[src/rtl/io_wait_controller.sv]
// Stalls the CPU while an IO read/write runs IDLE->SETUP->ACCESS->DONE against a slow peripheral.
// Latency: WAIT_MIN+2 stall cycles minimum; dev_ready extends ACCESS, and the access aborts after TIMEOUT cycles.
module io_wait_controller #(
    parameter int unsigned WAIT_MIN = 2,
    parameter int unsigned TIMEOUT  = 255
) (
    input  logic        clock,
    input  logic        reset_n,
    input  logic        ioread,
    input  logic        iowrite,
    input  logic [31:0] address,
    input  logic [31:0] wdata,
    input  logic [15:0] dev_rdata,
    input  logic        dev_ready,
    input  logic        err_clr,
    output logic        cpu_stall,
    output logic [31:0] io_addr,
    output logic [31:0] io_wdata,
    output logic        io_rd,
    output logic        io_wr,
    output logic [31:0] rdata,
    output logic        busy,
    output logic        addr_err,
    output logic        timeout_err
);

    typedef enum logic [1:0] {S_IDLE, S_SETUP, S_ACCESS, S_DONE} state_t;

    localparam logic [7:0] C_EXIT_MIN = 8'(WAIT_MIN - 1);
    localparam logic [7:0] C_TO_LAST  = 8'(TIMEOUT - 1);

    state_t      r_state;
    state_t      w_next;
    logic [7:0]  r_cnt;
    logic        r_is_wr;
    logic [31:0] r_addr;
    logic [31:0] r_wdata;
    logic [15:0] r_rdata;
    logic        r_timeout_err;

    logic        w_req;
    logic        w_in_window;
    logic        w_accept;
    logic        w_addr_bad;
    logic        w_ready_exit;
    logic        w_abort;

    assign w_req        = ioread | iowrite;
    assign w_in_window  = (address[31:10] == 22'h3FFFFF);
    // Gated by reset_n so the combinational request outputs stay low while reset is held.
    assign w_accept     = reset_n && (r_state == S_IDLE) && w_req && w_in_window;
    assign w_addr_bad   = reset_n && (r_state == S_IDLE) && w_req && !w_in_window;
    assign w_ready_exit = (r_state == S_ACCESS) && (r_cnt >= C_EXIT_MIN) && dev_ready;
    assign w_abort      = (r_state == S_ACCESS) && (r_cnt == C_TO_LAST) && !w_ready_exit;

    always_ff @(posedge clock or negedge reset_n) begin
        if (!reset_n) begin
            r_state <= S_IDLE;
        end else begin
            r_state <= w_next;
        end
    end

    always_comb begin
        w_next = r_state;
        case (r_state)
            S_IDLE:   if (w_accept) w_next = S_SETUP;
            S_SETUP:  w_next = S_ACCESS;
            S_ACCESS: if (w_ready_exit || w_abort) w_next = S_DONE;
            S_DONE:   w_next = S_IDLE;
            default:  w_next = S_IDLE;
        endcase
    end

    always_comb begin
        cpu_stall = 1'b0;
        io_rd     = 1'b0;
        io_wr     = 1'b0;
        busy      = 1'b0;
        addr_err  = 1'b0;
        case (r_state)
            S_IDLE: begin
                cpu_stall = w_accept;
                addr_err  = w_addr_bad;
            end
            S_SETUP: begin
                cpu_stall = 1'b1;
                busy      = 1'b1;
            end
            S_ACCESS: begin
                cpu_stall = 1'b1;
                busy      = 1'b1;
                io_rd     = !r_is_wr;
                io_wr     = r_is_wr;
            end
            S_DONE: begin
                busy      = 1'b1;
            end
            default: begin
                busy      = 1'b0;
            end
        endcase
    end

    always_ff @(posedge clock or negedge reset_n) begin
        if (!reset_n) begin
            r_cnt         <= 8'd0;
            r_is_wr       <= 1'b0;
            r_addr        <= 32'd0;
            r_wdata       <= 32'd0;
            r_rdata       <= 16'd0;
            r_timeout_err <= 1'b0;
        end else begin
            if (w_accept) begin
                r_addr  <= address;
                r_wdata <= wdata;
                r_is_wr <= iowrite;
            end

            if (r_state == S_SETUP) begin
                r_cnt <= 8'd0;
            end else if (r_state == S_ACCESS) begin
                r_cnt <= r_cnt + 8'd1;
            end

            if (w_ready_exit && !r_is_wr) begin
                r_rdata <= dev_rdata;
            end else if (w_abort && !r_is_wr) begin
                r_rdata <= 16'd0;
            end

            // An abort in the same cycle as err_clr leaves the flag set.
            if (w_abort) begin
                r_timeout_err <= 1'b1;
            end else if (err_clr) begin
                r_timeout_err <= 1'b0;
            end
        end
    end

    assign io_addr     = r_addr;
    assign io_wdata    = r_wdata;
    assign rdata       = {16'h0000, r_rdata};
    assign timeout_err = r_timeout_err;

endmodule

[config.mk]
export PLATFORM = asap7
export DESIGN_NAME = io_wait_controller
export DESIGN_NICKNAME = d
export VERILOG_FILES = /design/src/rtl/io_wait_controller.sv
export SDC_FILE = /design/constraint.sdc
export NUM_CORES = 1
export LEC_CHECK = 0
export ABC_AREA = 1
export BUFFER_PORTS_ARGS = -buffer_cell BUFx3_ASAP7_75t_R
export CAP_MARGIN = 10
export CORE_ASPECT_RATIO = 0.75
export CORE_MARGIN = 1.2
export CORE_UTILIZATION = 45
export CORNER = TC
export CTS_BUF_LIST = BUFx8_ASAP7_75t_R BUFx16f_ASAP7_75t_R
export DETAILED_ROUTE_END_ITERATION = 12
export PLACE_DENSITY_LB_ADDON = 0.25
export SYNTH_ARGS = -nofsm -noshare
export SYNTH_HDL_FRONTEND = slang
export SYNTH_SLANG_ARGS = --single-unit
[constraint.sdc]
# times in ps, capacitances in fF
create_clock -name clock -period 270 [get_ports clock]
set_clock_uncertainty 10 [all_clocks]
set_input_delay 13.5 -clock clock [delete_from_list [all_inputs] [get_ports clock]]
set_output_delay 13.5 -clock clock [all_outputs]
set_load 1 [all_outputs]
==> impl_metrics.env <==
export IMPL_status="finished, final reports clean"
export IMPL_routed_via_count_divided_by_cell_count=5.72
export IMPL_synth_top_cells_by_count="INVx1 (110), DFFASRHQNx1 (92), NAND2x1 (92), OAI21x1 (47), NAND3x1 (43)"
export IMPL_netlist_top_cell_by_area="DFFASRHQNx1"
export IMPL_postSynth_asyncResetShare_pct=100
export IMPL_max_clock_path_buffers=2
export IMPL_yosys_area_top_type_share_pct=48.9
export IMPL_critPathRequiredTime_ps=247
export IMPL_clock_root_buffer="BUFx8"
export IMPL_num_nets_final=995
export IMPL_die_footprint_um2=225
export IMPL_drt_drc_violations_left=0
export IMPL_yosysSeqAreaShare_pct=48.9
export IMPL_finalHoldViolations=0
export IMPL_dominant_cell_by_count_in_the_synthesized_netlist="INVx1"
export IMPL_antennaDiodeCount=0
export IMPL_detailedRoute_firstIterationViolations=108
export IMPL_globalRoute_totalOverflow=0
export IMPL_yosys_warns=1
export IMPL_grt_start_max_net_pins=93
export IMPL_number_of_placement_rows=39
export IMPL_cp_top_family="flip-flops"
export IMPL_wl_per_cell_um=1.72
export IMPL_crit_type="flip-flop to primary output"
export IMPL_cts_buffers=9
export IMPL_cp_startpoint="r_state[1]"
export IMPL_postLayoutCoreUtil_pct=69.8
export IMPL_period_needed_ps=265
export IMPL_worst_path_clk_slew_ps=18
export IMPL_rsz0062_at_grt="true"
export IMPL_synth_cell_type_count=27
export IMPL_floorplan_initialDensity_pct=46.8
export IMPL_first_pass_grt_wire_length_um=2800
export IMPL_worstHoldStart="address[4]"
export IMPL_timing_critical_path_fanout_max=5
export IMPL_ir_worst_vdd_uv=6090
export IMPL_postSynthCellCount=493
export IMPL_hpwlAfterDp_um=1200
export IMPL_critPathArrivalTime_ps=242
export IMPL_place_port_buffers=171
export IMPL_crit_path_end_kind="primary output"
export IMPL_die_height_um=13.3
export IMPL_fin_crit_sh_pct=98.3
export IMPL_clock_insertion_delay_at_the_later_pin_of_the_skew_report_ps=55
export IMPL_layout_drive_gt1_share_pct=40.9
export IMPL_io_pins=188
export IMPL_achievable_frequency_ghz=3.77
export IMPL_place_congestion=0.544
export IMPL_grtUsageTotal_pct=9.48
export IMPL_chipWidth_um=16.9
export IMPL_cp_num_buf_inv=3
export IMPL_maxSlewViolCount=0
export IMPL_synth_main_ff_cell="DFFASRHQNx1"
export IMPL_path_cells="BUFx3 > INVx2 > NOR2x2 > NOR2x2 > NAND2x1 > BUFx3"
export IMPL_remaining_number_of_nets_flagged_by_the_antenna_check_after_routing=0
export IMPL_hold_class="input pin to flip-flop"
export IMPL_tritoncts="built"
export IMPL_maxCapViolations=0
export IMPL_syn_area_per_cell_um2=0.145
export IMPL_n_fill_cell=776
export IMPL_synth_seq_cells=92
export IMPL_powerDensity_nw_per_um2=10800
export IMPL_vias_in_the_first_global_route=5803
export IMPL_slowest_delay_ps=69
export IMPL_total_negative_slack_for_setup_checks_ps=0
export IMPL_total_via_count_in_the_routed_design=5677
export IMPL_cts_max_level=3
export IMPL_worstReg2RegStart="r_state[0]"
export IMPL_cellLeakagePower_uw=0.0874
export IMPL_detailedRoute_firstPassIterationCount=3
export IMPL_timing_final_setup_violations=0
export IMPL_worst_slew_pin_transition_ps=184
export IMPL_synth_area_leaders="DFFASRHQNx1 (49%), NAND2x1 (11%), NAND3x1 (9.7%), OAI21x1 (7.7%), INVx1 (6.8%)"
export IMPL_cts_sink_count=92
export IMPL_max_slew_margin_pct=42.6
export IMPL_netlist_area_um2=71.3
export IMPL_cp_slowest_cell="DFFASRHQNx1"
export IMPL_area_grow_syn2layout_pct=49.3
export IMPL_wl_m2_um=590
export IMPL_m3_length_um=804
export IMPL_wl_m4_um=214
export IMPL_totalWireLength_um=1710
export IMPL_core_area_um2=152
export IMPL_critPathLaunchType="flip-flop"
[kinds of logic (layout without fill, tap and decap cells)]
kind of cell / Yosys count / after routing / synth area share, %
simple gates: 171 / 171 / 26.0
compound gates: 76 / 76 / 13.0
other cells: 2 / 108 / 0.123
buf+inv: 152 / 467 / 11.9
flops: 92 / 92 / 48.9
[worst register-to-register path: stages, from the launching register on]
cell,delay (ps)
DFFASRHQNx1,61
BUFx3,25
NAND2x2,14
NOR2x2,17
BUFx6f,24
BUFx10,37
NAND3x1,56
NAND2x1,13
[registers in the layout, indices dropped and copies added, names as in the netlist]
| register | cells |
|---|---|
| timeout_err | 1 |
| r_rdata | 16 |
| r_cnt | 8 |
| io_wdata | 32 |
| r_is_wr | 1 |
| r_state | 2 |
| io_addr | 32 |
[repair_timing]
| action | in CTS | in global routing |
|---|---|---|
| cloned | 1 | 0 |
| setup endpoints to repair | 2 | 53 |
| pin swaps | 1 | 2 |
| hold buffers | 136 | 2 |
| endpoints found under the hold margin | 152 | 6 |
| setup buffers | 9 | 7 |
| gates resized for setup | 6 | 9 |
[through the flow]
stage,setup WS (ps),total power [uW],cell area (um^2),hold slack (ps),instances
5_1_grt,-5.23,1190,106,0.0235,992
4_1_cts,1.28,1130,105,0.110,984
3_5_place_dp,9.57,771,91.4,15.2,822
3_3_place_gp,13.9,765,91.4,15.0,822
6_report,4.70,1150,106,2.11,992
2_1_floorplan,4.82,647,75.9,-17.7,599
[worst paths after layout]
check                           slack [ps]  cells after the start          end
max in group asynchronous              180                      4   io_addr[6]
worst max register to register           7                      7  io_wdata[3]
worst min-delay path                     2                      5   io_addr[4]
min in group asynchronous                5                      4   r_rdata[2]
worst min register to register          45                      1  io_addr[19]
worst max-delay path                     5                      6    cpu_stall
[cells in the final DEF, fill, tap and decap left out, drive strengths merged]
cell / n
AO21: 4
OR3: 3
NOR2: 21
AO32: 2
NAND3: 43
TIEHI: 92
INV: 118
AND3: 5
OR4: 1
OA21: 1
DFFASRHQN: 92
BUF: 349
NAND2: 95
OAI22: 17
AND2: 2
AOI21: 4
AOI22: 1
NOR3: 1
OAI21: 47
TIELO: 16
[final cells by class]
class | instances | area [um^2] | share of cell area, %
Multi-Input combinational cell | 247 | 28.6 | 26.8
Tie cell | 108 | 4.72 | 4.44
Sequential cell | 92 | 34.9 | 32.8
Timing Repair Buffer | 338 | 28.6 | 26.9
Tap cell | 78 | 2.27 | 2.14
Inverter | 113 | 5.00 | 4.70
Clock buffer | 11 | 1.92 | 1.81
Clock inverter | 5 | 0.423 | 0.397
[where the power goes]
part           leakage (uW)  switching [uW]  internal [uW]
sequential           0.0149            42.8            348
clock               0.00311             145            147
combinational        0.0693             250            217
[per-layer routing]
layer  part of all wire, %  track usage [%]
M3                      47             18.5
M5                     5.8             3.46
M2                      35             20.1
M7                       0                0
M4                      13             4.68
M6                       0                0
No activity file was read; power rests on OpenSTA's default activity.
